===== config.mk =====
export PLATFORM = ihp-sg13g2
export DESIGN_NAME = mac_result_accumulator
export DESIGN_NICKNAME = d
export VERILOG_FILES = /design/src/rtl/mac_result_accumulator.sv
export SDC_FILE = /design/constraint.sdc
export NUM_CORES = 1
export LEC_CHECK = 0
export ABC_AREA = 1
export CAP_MARGIN = 25
export CORE_MARGIN = 17
export CORE_UTILIZATION = 43
export DETAILED_ROUTE_END_ITERATION = 16
export DONT_BUFFER_PORTS = 1
export PLACE_DENSITY = 0.67
export SLEW_MARGIN = 20
export SYNTH_ARGS = -nofsm -noshare
export SYNTH_HDL_FRONTEND = slang
export SYNTH_SLANG_ARGS = --single-unit

===== constraint.sdc =====
create_clock -name clk -period 4.5 [get_ports clk]
set_clock_uncertainty 0.2 [all_clocks]
set_input_delay 0.45 -clock clk [delete_from_list [all_inputs] [get_ports clk]]
set_output_delay 0.45 -clock clk [all_outputs]
set_load 0.05 [all_outputs]

===== src/rtl/mac_result_accumulator.sv =====
`default_nettype none
//==============================================================================
// Module      : mac_result_accumulator
// Description : Sums a run of signed products from the sequential Booth
//               multiplier. Products arrive through the multiplier's
//               done/recieved handshake. The final sum is offered on a
//               valid/ready output port.
// Options     : MAC_ACC_SATURATE_EN - when defined, a signed overflow clamps
//               the accumulator to the most positive or most negative value.
//               When undefined, the accumulator wraps modulo 2^ACC_W. The
//               sticky overflow flag is raised in both builds.
// Revision    : 1.0 - initial release
//==============================================================================
module mac_result_accumulator #(
    parameter int N     = 32,
    parameter int ACC_W = 72,
    parameter int CNT_W = 8
) (
    input  logic               clk,
    input  logic               rst_n,
    input  logic               start,
    input  logic [CNT_W-1:0]   len,
    input  logic               mul_done,
    input  logic [2*N-1:0]     mul_prod,
    output logic               mul_recieved,
    output logic [ACC_W-1:0]   acc_out,
    output logic               acc_valid,
    input  logic               acc_ready,
    output logic               busy,
    output logic               overflow
);

    localparam logic [1:0] c_ST_IDLE      = 2'd0;
    localparam logic [1:0] c_ST_WAIT_DONE = 2'd1;
    localparam logic [1:0] c_ST_DROP      = 2'd2;
    localparam logic [1:0] c_ST_OUT       = 2'd3;

    localparam logic [ACC_W-1:0] c_ACC_MAX = {1'b0, {(ACC_W-1){1'b1}}};
    localparam logic [ACC_W-1:0] c_ACC_MIN = {1'b1, {(ACC_W-1){1'b0}}};

    logic [1:0]       r_state;
    logic [CNT_W-1:0] r_remaining;
    logic [ACC_W-1:0] r_acc;
    logic             r_ovf;
    logic             r_recieved;
    logic             r_valid;
    logic             r_busy;

    logic [1:0]       w_state_nxt;
    logic [CNT_W-1:0] w_remaining_nxt;
    logic [ACC_W-1:0] w_acc_nxt;
    logic             w_ovf_nxt;
    logic             w_recieved_nxt;
    logic             w_valid_nxt;

    logic [ACC_W-1:0] w_prod_ext;
    logic [ACC_W-1:0] w_sum;
    logic             w_add_ovf;
    logic [ACC_W-1:0] w_add_res;

    // Sign-extend the 2N-bit product to the accumulator width.
    assign w_prod_ext = ACC_W'($signed(mul_prod));
    assign w_sum      = r_acc + w_prod_ext;

    // Overflow only when both operands share a sign the result does not keep.
    assign w_add_ovf  = (r_acc[ACC_W-1] == w_prod_ext[ACC_W-1]) &&
                        (w_sum[ACC_W-1] != r_acc[ACC_W-1]);

`ifdef MAC_ACC_SATURATE_EN
    // Clamp toward the sign of the operands when the add overflows.
    assign w_add_res  = w_add_ovf ? (r_acc[ACC_W-1] ? c_ACC_MIN : c_ACC_MAX)
                                  : w_sum;
`else
    // Plain modulo-2^ACC_W wraparound.
    assign w_add_res  = w_sum;
`endif

    // Registered state and all registered outputs.
    always_ff @(posedge clk or negedge rst_n) begin
        if (!rst_n) begin
            r_state     <= c_ST_IDLE;
            r_remaining <= '0;
            r_acc       <= '0;
            r_ovf       <= 1'b0;
            r_recieved  <= 1'b0;
            r_valid     <= 1'b0;
            r_busy      <= 1'b0;
        end else begin
            r_state     <= w_state_nxt;
            r_remaining <= w_remaining_nxt;
            r_acc       <= w_acc_nxt;
            r_ovf       <= w_ovf_nxt;
            r_recieved  <= w_recieved_nxt;
            r_valid     <= w_valid_nxt;
            r_busy      <= (w_state_nxt != c_ST_IDLE);
        end
    end

    // Next-state and next-output decode; every register holds by default.
    always_comb begin
        w_state_nxt     = r_state;
        w_remaining_nxt = r_remaining;
        w_acc_nxt       = r_acc;
        w_ovf_nxt       = r_ovf;
        w_recieved_nxt  = r_recieved;
        w_valid_nxt     = r_valid;

        case (r_state)
            c_ST_IDLE: begin
                if (start) begin
                    w_acc_nxt       = '0;
                    w_ovf_nxt       = 1'b0;
                    w_remaining_nxt = len;
                    if (len == '0) begin
                        // Empty run reports a zero sum straight away.
                        w_valid_nxt = 1'b1;
                        w_state_nxt = c_ST_OUT;
                    end else begin
                        w_state_nxt = c_ST_WAIT_DONE;
                    end
                end
            end

            c_ST_WAIT_DONE: begin
                if (mul_done) begin
                    w_acc_nxt      = w_add_res;
                    w_ovf_nxt      = r_ovf | w_add_ovf;
                    if (r_remaining != '0) begin
                        w_remaining_nxt = r_remaining - 1'b1;
                    end
                    w_recieved_nxt = 1'b1;
                    w_state_nxt    = c_ST_DROP;
                end
            end

            c_ST_DROP: begin
                // The multiplier keeps done high one extra cycle after the
                // acknowledge; wait it out so the product is taken only once.
                if (!mul_done) begin
                    w_recieved_nxt = 1'b0;
                    if (r_remaining == '0) begin
                        w_valid_nxt = 1'b1;
                        w_state_nxt = c_ST_OUT;
                    end else begin
                        w_state_nxt = c_ST_WAIT_DONE;
                    end
                end
            end

            c_ST_OUT: begin
                if (acc_ready) begin
                    w_valid_nxt = 1'b0;
                    w_state_nxt = c_ST_IDLE;
                end
            end

            default: begin
                w_state_nxt    = c_ST_IDLE;
                w_recieved_nxt = 1'b0;
                w_valid_nxt    = 1'b0;
            end
        endcase
    end

    assign mul_recieved = r_recieved;
    assign acc_out      = r_acc;
    assign acc_valid    = r_valid;
    assign busy         = r_busy;
    assign overflow     = r_ovf;

endmodule
`default_nettype wire

==> results of run 1 <==
## logic make-up (layout without fill, tap and decap cells)
group / Yosys count / in the layout / share of synthesized area [%]
simple gates: 521 / 521 / 33.08
xor+xnor: 11 / 11 / 1.217
buf+inv: 222 / 255 / 10.14
flops: 86 / 86 / 32.11
compound gates: 331 / 331 / 23.46
## routing by layer
layer | vias to the layer above | wire length (um) | share of wire, % | global-route usage, %
Metal5 | - | 0 | 0 | 0
Metal4 | 0 | 508 | 1.8 | 0
Metal3 | 87 | 12960 | 46 | 14.79
Metal2 | 3158 | 14580 | 52 | 20.47
Metal1 | 3848 | - | - | -
## synthesized netlist by cell type, drive strengths merged
cell type	number
nand3b	1
and2	20
xor2	10
xnor2	1
nand4	1
nand3	29
inv	202
a21o	12
or2	1
nor4	2
nor2b	29
o21ai	149
nand2b	15
a22oi	3
nor3	12
dfrbpq	86
buf	20
nand2	228
a21oi	165
a221oi	2
nor2	183
## worst max-delay path, delay by kind of cell, from the launching register on
kind / cells / cell delay (ps)
flip-flops: 1 / 340
AND/OR/NAND/NOR: 41 / 2500
AO/OA/AOI/OAI: 3 / 320
## power by group through the flow
stage / combinational (uW) / sequential, uW / clock [uW]
after floorplan: 1160 / 2020 / 0
after global placement: 1410 / 2120 / 0
after detailed placement: 1430 / 2120 / 0
after CTS: 1440 / 2110 / 817
after global routing: 1650 / 2140 / 847
final: 1440 / 2100 / 803
## registers in the layout, indices dropped and copies added (netlist names)
register	flops
r_state	2
acc_valid	1
acc_out	72
mul_recieved	1
r_remaining	8
overflow	1
busy	1
## metrics by stage
| stage | util, % | hold slack [ps] | setup slack (ps) | power, uW |
|---|---|---|---|---|
| after floorplan | - | 68.04 | 1378 | 3184 |
| after global placement | 44.15 | 85.81 | 1055 | 3525 |
| after detailed placement | 44.15 | 84.73 | 979.8 | 3551 |
| after CTS | 46.86 | 52.34 | 1010 | 4369 |
| after global routing | 46.86 | 50.32 | 667.4 | 4637 |
| final | 46.86 | 57.59 | 1032 | 4343 |
## worst min path at each step
stage / endpoint / depth (start not counted)
CTS: r_remaining[7]$_DFFE_PN0P_ / 2
finish: acc_out[55]$_DFFE_PN0P_ / 0
global route: r_remaining[7]$_DFFE_PN0P_ / 2
detailed placement: r_remaining[7]$_DFFE_PN0P_ / 2
floorplan: r_remaining[7]$_DFFE_PN0P_ / 2
global placement: r_remaining[7]$_DFFE_PN0P_ / 2
## area by class of cell
class                   count  area [um^2]  area share [%]
multi-input cells         863         7579           54.57
inverters                 202         1105           7.956
clock inverters            10        54.43          0.3919
flip-flops and latches     86         4213           30.33
repair buffers             26        188.7           1.359
clock buffers              17        749.3           5.395
==> flow_metrics.env, run 1 <==
export IMPL_outcome="complete, but fails checks"
export IMPL_violations="fanout limit"
export IMPL_worst_pin_slew_ps=329.9
export IMPL_wl_per_cell_um=23.30
export IMPL_design_area_um2=13890
export IMPL_cp_slowest_cell="dfrbpq_1"
export IMPL_maxCapViolations=0
export IMPL_initial_utilization_pct=44.27
export IMPL_post_cts_resized=0
export IMPL_dpl_instance_area_um2=13090
export IMPL_coreArea_um2=29640
export IMPL_critPathLaunch="acc_out[0]$_DFFE_PN0P_"
export IMPL_cts_setup_buffers=0
export IMPL_first_iter_violations=320
export IMPL_max_clock_freq_mhz=288.3
export IMPL_path_clk_slew_ps=30
export IMPL_worstReg2RegStart="acc_out[0]$_DFFE_PN0P_"
export IMPL_wl_um=28050
export IMPL_place_inst=1177
export IMPL_viasPerCell=5.891
export IMPL_p_int_uw=2502
export IMPL_routabilityCongestion=0.5092
export IMPL_finalCritPeriodShare_pct=77.08
export IMPL_ios=153
export IMPL_final_cells=1204
export IMPL_crit_type="flip-flop to flip-flop"
export IMPL_r2r_cells=44
export IMPL_clockPowerShare_pct=18.5
export IMPL_drc=0
export IMPL_powerDensity_nw_per_um2=312.7
export IMPL_seq_power_share_pct=48.3
export IMPL_yosysTopAreaCell="dfrbpq_1"
export IMPL_grt_util_all_layers_pct=8.678
export IMPL_synth_avg_cell_area_um2=11.21
export IMPL_clock_path_buffers=2
export IMPL_synthCells=1171
export IMPL_cp_required_ps=4480
export IMPL_portBuffers=0
export IMPL_taps=0
export IMPL_p_sw_uw=1840
export IMPL_worst_r2r_setup_slack_ps=1030
export IMPL_synth_nets=1248
export IMPL_grt_max_degree=87
export IMPL_fp_dieH_um=208.7
export IMPL_die_w_um=208.7
export IMPL_ys_ff_latch=86
export IMPL_route_vias_total=7093
export IMPL_layout_commonest_cell="inv_1"
export IMPL_cp_slowest_stage_delay_ps=340
export IMPL_leakage_uw=1.035
export IMPL_synth_top_area_share_pct=32.11
export IMPL_rsz0062_at_grt="false"
export IMPL_ant_nets=0
export IMPL_rr_endpoint="overflow$_DFFE_PN0P_"
export IMPL_critPathCaptureType="flip-flop"
export IMPL_dr_pass1_iters=4
export IMPL_start_kind="flip-flop"
export IMPL_root_buffer="buf_8"
export IMPL_layout_nets=1273
export IMPL_drv_fanout=1
export IMPL_hold_class="input port to async pin"
export IMPL_fillers=1887
export IMPL_synth_area_um2=13120
export IMPL_crit_top_cell="nand2_2"
export IMPL_cp_max_fo=4
export IMPL_area_delta_synth_final_pct=5.849
export IMPL_p_sw_share_pct=42.37
export IMPL_power_frac_comb_pct=33.2
export IMPL_row_count=45
export IMPL_cts_buffers_inserted=17
export IMPL_yosys_warnings=1
export IMPL_antenna_cells=0
export IMPL_cts_tree="built"
export IMPL_ys_types=28
export IMPL_clk_latency_ps=300
export IMPL_period_needed_ps=3468
export IMPL_antenna_found_initial=0
export IMPL_drive_above_1_share_pct=9.551
export IMPL_overflow=0
export IMPL_clkSinkCount=86
export IMPL_cts_hold_fix_buffers=0
export IMPL_worst_ep_arrival_time_ps=3450
export IMPL_crit_end="overflow$_DFFE_PN0P_"
export IMPL_yosysSeqAreaShare_pct=32.11
export IMPL_slew_headroom_pct=86.84
export IMPL_tns_ps=0
export IMPL_grt_pass1_wl_um=43700
export IMPL_grt_pass1_vias=7028
export IMPL_synth_area_leaders="dfrbpq_1 32%, a21oi_1 11%, o21ai_1 10%"
export IMPL_mostFrequentLayoutCells="211 x inv_1, 182 x nor2_1, 162 x a21oi_1"
export IMPL_dieArea_um2=43550
export IMPL_hold_viol=0
export IMPL_slew_viol_final=0
export IMPL_cts_max_level=4
export IMPL_ir_drop_uv=5078
export IMPL_setup_viol=0
export IMPL_place_hpwl_um=22900
Note: power is estimated with default switching activity, not from simulation.
==> run 2: changes to the inputs <==
Settings changed: ABC_AREA 1 to 0, PLACE_DENSITY 0.67 to 0.69.
Clock period 4.5 ns to 3 ns, I/O delays scaled along.
==> run 2 against run 1 <==
  * The flow finishes with violations (hold timing, fanout limit)
  * Sequential share of layout area shrank 6.4 points
  * Clock power grew 53%
  * Sequential power grew 40%
  * Count of clock-buffer cells in the layout is the same
==> flow_metrics.env, run 2 <==
export IMPL_route_vias_total=9614
export IMPL_yosysTopAreaCell="dfrbpq_1"
export IMPL_critPathCaptureType="flip-flop"
export IMPL_synth_top_area_share_pct=25.35
export IMPL_cts_max_level=4
export IMPL_synthCells=1394
export IMPL_p_sw_share_pct=43.98
export IMPL_mostFrequentLayoutCells="191 x o21ai_1, 121 x nand2_1, 118 x nor2_1"
export IMPL_cp_required_ps=2980
export IMPL_outcome="complete, but fails checks"
export IMPL_path_buf_inv=1
export IMPL_drive_above_1_share_pct=2.171
export IMPL_path_clk_slew_ps=30
export IMPL_start_kind="flip-flop"
export IMPL_ios=153
export IMPL_cp_slowest_cell="a221oi_1"
export IMPL_ant_nets=0
export IMPL_clockPowerShare_pct=15.7
export IMPL_ys_types=39
export IMPL_power_frac_comb_pct=46.7
export IMPL_drc=0
export IMPL_hold_class="input port to async pin"
export IMPL_worst_ep_arrival_time_ps=2700
export IMPL_cp_slowest_stage_delay_ps=330
export IMPL_hold_slack_ps=-59.89
export IMPL_initial_utilization_pct=43.92
export IMPL_rsz0062_at_grt="false"
export IMPL_dieArea_um2=53190
export IMPL_first_iter_violations=757
export IMPL_layout_commonest_cell="o21ai_1"
export IMPL_root_buffer="buf_8"
export IMPL_synthTopCellsByCount="191 x o21ai_1, 124 x buf_1, 121 x nand2_1"
export IMPL_slew_headroom_pct=81.20
export IMPL_portBuffers=0
export IMPL_fp_dieH_um=230.6
export IMPL_violations="hold timing, fanout limit"
export IMPL_crit_top_cell="a221oi_1"
export IMPL_finalCritPeriodShare_pct=90.70
export IMPL_yosysSeqAreaShare_pct=25.35
export IMPL_metal3_length_um=19100
export IMPL_antenna_found_initial=0
export IMPL_overflow=0
export IMPL_grt_max_degree=45
export IMPL_cts_buffers_inserted=17
export IMPL_grt_util_all_layers_pct=9.749
export IMPL_crit_type="flip-flop to flip-flop"
export IMPL_max_clock_freq_mhz=367.5
export IMPL_die_w_um=230.6
export IMPL_maxCapViolations=0
export IMPL_hold_viol=41
export IMPL_row_count=51
export IMPL_multiInputGateArea_um2=10780
export IMPL_coreArea_um2=37850
export IMPL_powerDensity_nw_per_um2=444.9
export IMPL_setup_viol=0
export IMPL_clk_latency_ps=300
export IMPL_largest_reg_flops=72
export IMPL_crit_chain="a21o_1 -> a221oi_1 -> a21o_2 -> a221oi_1 -> or3_1 -> a221oi_1 -> a221oi_1 -> a221oi_1 -> buf_1 -> a21oi_2 -> mux2_1 -> or3_1 -> nand3_1"
export IMPL_wl_per_cell_um=28.27
export IMPL_seq_power_share_pct=37.7
export IMPL_grt_pass1_wl_um=61520
export IMPL_taps=0
export IMPL_crit_family="compound AO/OA/AOI/OAI gates"
export IMPL_clkSinkCount=86
export IMPL_p_sw_uw=3447
export IMPL_ys_ff_latch=86
export IMPL_dr_pass1_iters=5
export IMPL_area_delta_synth_final_pct=5.959
export IMPL_cp_max_fo=5
export IMPL_p_int_uw=4388
export IMPL_synth_area_leaders="dfrbpq_1 25%, o21ai_1 10%, a21oi_1 6.3%"
export IMPL_metal2_length_um=19770
export IMPL_clock_path_buffers=2
export IMPL_cts_tree="built"
export IMPL_slew_viol_final=0
export IMPL_worst_pin_slew_ps=471.3
export IMPL_synth_area_um2=16620
export IMPL_drv_fanout=1
export IMPL_period_needed_ps=2721
export IMPL_tns_ps=0
export IMPL_place_hpwl_um=30970
export IMPL_synth_avg_cell_area_um2=11.93
export IMPL_fillers=2410
export IMPL_synth_nets=1471
export IMPL_grt_pass1_vias=9070
export IMPL_synth_most_common_cell="o21ai_1"
export IMPL_antenna_cells=0
export IMPL_ir_drop_uv=6915
export IMPL_layout_nets=1497
export IMPL_viasPerCell=6.732
export IMPL_synth_ff_type="dfrbpq_1"
export IMPL_dr_wl_metal4_um=1411
export IMPL_yosys_warnings=1
export IMPL_p_total_uw=7836
export IMPL_leakage_uw=1.326
export IMPL_wl_um=40370
export IMPL_regArea_um2=4213
export IMPL_routabilityCongestion=0.5256
[run 2: changes by cell type after synthesis, sizes merged, moves of 30 or more]
cell	change
buf	+120
inv	-112
nand2	-106
xnor2	+66
nor2	-65
a21oi	-48
o21ai	+42
or2	+34
a21o	+33
nor3	+30
[run 2: layout make-up]
type                       instances  area share, %
multi-input combinational       1078          61.19
sequential                        86          23.92
timing repair buffer             147          7.550
clock buffer                      17          4.254
inverter                          90          2.781
clock inverter                    10         0.3090
[run 2: metal layers]
| layer | part of all wire, % | up-vias | GRT usage (%) |
|---|---|---|---|
| Metal3 | 47 | 279 | 16.69 |
| Metal1 | - | 4877 | - |
| Metal5 | 0.22 | - | 0 |
| Metal2 | 49 | 4453 | 22.87 |
| Metal4 | 3.5 | 5 | 0.06503 |
[run 2: power groups by stage]
stage / Clock [uW] / Combinational, uW / Sequential [uW]
6_report: 1230 / 3660 / 2950
5_1_grt: 1300 / 4030 / 3020
4_1_cts: 1250 / 3640 / 2950
3_5_place_dp: 0 / 3590 / 2970
3_3_place_gp: 0 / 3510 / 2950
2_1_floorplan: 0 / 2660 / 3110
[run 2: final timing paths]
check | startpoint | end | slack (ps) | depth (start not counted)
max | acc_out[2]$_DFFE_PN0P_ | acc_out[71]$_DFFE_PN0P_ | 280 | 13
max reg2reg | acc_out[2]$_DFFE_PN0P_ | acc_out[71]$_DFFE_PN0P_ | 280 | 13
min | rst_n | acc_out[41]$_DFFE_PN0P_ | -60 | 0
min in group clk | mul_prod[46] | acc_out[46]$_DFFE_PN0P_ | 20 | 3
min reg2reg | r_remaining[4]$_DFFE_PN0P_ | r_remaining[4]$_DFFE_PN0P_ | 90 | 2
max in group asynchronous | rst_n | acc_out[60]$_DFFE_PN0P_ | 1330 | 4
[run 2: logic make-up (layout without fill, tap and decap cells)]
kind of cell | count (synthesis) | in the layout | share of synthesized area, %
simple gates | 551 | 551 | 29.53
xor+xnor | 106 | 106 | 9.256
flops | 86 | 86 | 25.35
mux | 13 | 13 | 1.550
buf+inv | 230 | 264 | 9.824
compound gates | 408 | 408 | 24.50
[run 2: what timing repair did]
item | CTS | global route
gates resized for setup | 0 | 0
hold buffers | 28 | 0
setup buffers | 0 | 0
hold endpoints to repair | 39 | 0
setup endpoints to repair | 0 | 0
[run 2: stage by stage]
step | hold slack, ps | util (%) | area [um^2] | setup slack [ps] | cells
floorplan | 63.28 | - | 16620 | 414.6 | 1394
global placement | 76.94 | 43.07 | 16300 | 253.6 | 1366
detailed placement | 87.78 | 43.07 | 16300 | 172.2 | 1366
CTS | 0.6096 | 46.41 | 17560 | 254.3 | 1421
global route | 1.547 | 46.54 | 17610 | 52.03 | 1428
finish | -59.89 | 46.54 | 17610 | 278.9 | 1428
==> run 3: changes to the inputs <==
--- a/config.mk
+++ b/config.mk
@@ -10,6 +10,6 @@
 export CORE_MARGIN = 17
-export CORE_UTILIZATION = 43
+export CORE_UTILIZATION = 40
 export DETAILED_ROUTE_END_ITERATION = 16
 export DONT_BUFFER_PORTS = 1
-export PLACE_DENSITY = 0.69
+export PLACE_DENSITY = 0.63
 export SLEW_MARGIN = 20
==> constraint.sdc (replaced) <==
create_clock -name clk -period 3.3 [get_ports clk]
set_clock_uncertainty 0.2 [all_clocks]
set_input_delay 0.33 -clock clk [delete_from_list [all_inputs] [get_ports clk]]
set_output_delay 0.33 -clock clk [all_outputs]
set_load 0.02 [all_outputs]
==> run 3 against run 2 <==
  * First-iteration DRC count fell by 12%
  * Critical path depth down 1
  * Worst hold slack improved by 14 ps
  * Critical endpoint is now acc_out[46]$_DFFE_PN0P_
  * Fmax decreased by 7.2%
  * Cell count fell by 4.2%
  * Highest routed layer unchanged
  * Non-clock buffer count shrank 60
  * Critical path type unchanged
  * The run still ends with hold timing, fanout limit unresolved
  * Combinational power is 23% lower
==> flow_metrics.env, run 3 (same netlist as run 2, synthesis figures left out) <==
export IMPL_outcome="complete, but fails checks"
export IMPL_violations="hold timing, fanout limit"
export IMPL_grt_max_degree=87
export IMPL_overflow=0
export IMPL_wl_um=39520
export IMPL_viasPerCell=6.762
export IMPL_initial_utilization_pct=40.77
export IMPL_cp_max_fo=7
export IMPL_fp_dieH_um=237.9
export IMPL_layout_commonest_cell="o21ai_1"
export IMPL_cts_buffers_inserted=17
export IMPL_r2r_cells=12
export IMPL_portBuffers=0
export IMPL_clock_path_buffers=2
export IMPL_start_kind="flip-flop"
export IMPL_first_iter_violations=666
export IMPL_drv_fanout=2
export IMPL_area_delta_synth_final_pct=2.641
export IMPL_metal3_length_um=18830
export IMPL_taps=0
export IMPL_grt_pass1_wl_um=61470
export IMPL_dr_wl_metal4_um=894
export IMPL_rsz0062_at_grt="false"
export IMPL_hold_viol=65
export IMPL_clkSinkCount=86
export IMPL_dr_pass1_iters=4
export IMPL_ir_drop_uv=7904
export IMPL_slew_headroom_pct=73.36
export IMPL_place_hpwl_um=30960
export IMPL_clk_latency_ps=300
export IMPL_slew_viol_final=0
export IMPL_mostFrequentLayoutCells="191 x o21ai_1, 121 x nand2_1, 118 x nor2_1"
export IMPL_cts_hold_fix_buffers=15
export IMPL_hold_class="input port to async pin"
export IMPL_largest_reg_flops=72
export IMPL_hold_slack_ps=-45.54
export IMPL_metal2_length_um=19760
export IMPL_cts_tree="built"
export IMPL_route_vias_total=9250
export IMPL_cts_max_level=4
export IMPL_die_w_um=237.9
export IMPL_routabilityCongestion=0.5214
export IMPL_antenna_cells=0
export IMPL_max_clock_freq_mhz=340.9
export IMPL_grt_util_all_layers_pct=9.180
export IMPL_coreArea_um2=40770
export IMPL_drc=0
export IMPL_post_cts_resized=0
export IMPL_period_needed_ps=2933
export IMPL_grt_pass1_vias=9158
export IMPL_worst_ep_arrival_time_ps=2910
export IMPL_cp_required_ps=3280
export IMPL_power_frac_comb_pct=42.5
export IMPL_finalCritPeriodShare_pct=88.89
export IMPL_seq_power_share_pct=40.5
export IMPL_ios=153
export IMPL_wl_per_cell_um=28.89
export IMPL_critPathCaptureType="flip-flop"
export IMPL_maxCapViolations=0
export IMPL_layout_nets=1437
export IMPL_p_sw_uw=2686
export IMPL_worst_pin_slew_ps=667.9
export IMPL_dieArea_um2=56580
export IMPL_tns_ps=0
export IMPL_drive_above_1_share_pct=1.974
export IMPL_p_sw_share_pct=40.69
export IMPL_row_count=53
export IMPL_p_int_uw=3914
export IMPL_root_buffer="buf_8"
export IMPL_leakage_uw=1.545
export IMPL_antenna_found_initial=0
export IMPL_clockPowerShare_pct=17.0
export IMPL_ant_nets=0
export IMPL_cts_setup_buffers=0
export IMPL_path_clk_slew_ps=30
export IMPL_setup_viol=0
export IMPL_powerDensity_nw_per_um2=386.9
export IMPL_crit_type="flip-flop to flip-flop"
[run 3: cell type report]
type,count,area (um^2)
Clock inverter,10,54.43
Fill cell,2631,23710
Timing Repair Buffer,87,778.4
Sequential cell,86,4213
Inverter,90,489.9
Multi-Input combinational cell,1078,10780
Clock buffer,17,749.3
[run 3: routing by layer]
layer | track usage [%] | part of all wire, % | up-vias
Metal1 | - | - | 4758
Metal2 | 21.59 | 50 | 4300
Metal3 | 15.72 | 48 | 188
Metal4 | 0 | 2.3 | 4
Metal5 | 0 | 0.084 | -
[run 3: final timing paths]
check | to | from | slack (ps)
worst max-delay path | acc_out[46]$_DFFE_PN0P_ | acc_out[2]$_DFFE_PN0P_ | 370
worst min-delay path | r_remaining[5]$_DFFE_PN0P_ | rst_n | -50
worst max register to register | acc_out[46]$_DFFE_PN0P_ | acc_out[2]$_DFFE_PN0P_ | 370
worst min register to register | r_remaining[6]$_DFFE_PN0P_ | r_remaining[6]$_DFFE_PN0P_ | 90
max in group asynchronous | acc_out[64]$_DFFE_PN0P_ | rst_n | 1950
min in group clk | acc_out[23]$_DFFE_PN0P_ | mul_prod[23] | 20
[run 3: critical path: stages (launching register included)]
cell and delay [ps]:
dfrbpq_1 270, a21o_1 170, a221oi_1 230, a221oi_1 210, o21ai_1 180, nand4_1 250
a22oi_1 330, a22oi_1 340, o21ai_1 210, a21oi_1 110, xor2_1 120, o21ai_1 100
nor2b_1 110
[run 3: through the flow]
| step | worst slack [ps] | cell area, um^2 | power [uW] | utilization [%] | cells |
|---|---|---|---|---|---|
| global placement | 451.1 | 16000 | 5408 | 39.24 | 1325 |
| CTS | 393.3 | 17050 | 6624 | 41.81 | 1367 |
| global route | 161.0 | 17060 | 7088 | 41.85 | 1368 |
| floorplan | 758.8 | 16620 | 4843 | - | 1394 |
| finish | 366.6 | 17060 | 6601 | 41.85 | 1368 |
| detailed placement | 404.6 | 16000 | 5463 | 39.24 | 1325 |
[run 3: power by group through the flow]
stage / Sequential [uW] / Clock, uW / Combinational, uW
finish: 2680 / 1120 / 2810
global route: 2750 / 1190 / 3150
CTS: 2690 / 1150 / 2790
detailed placement: 2700 / 0 / 2760
global placement: 2690 / 0 / 2720
floorplan: 2420 / 0 / 2420
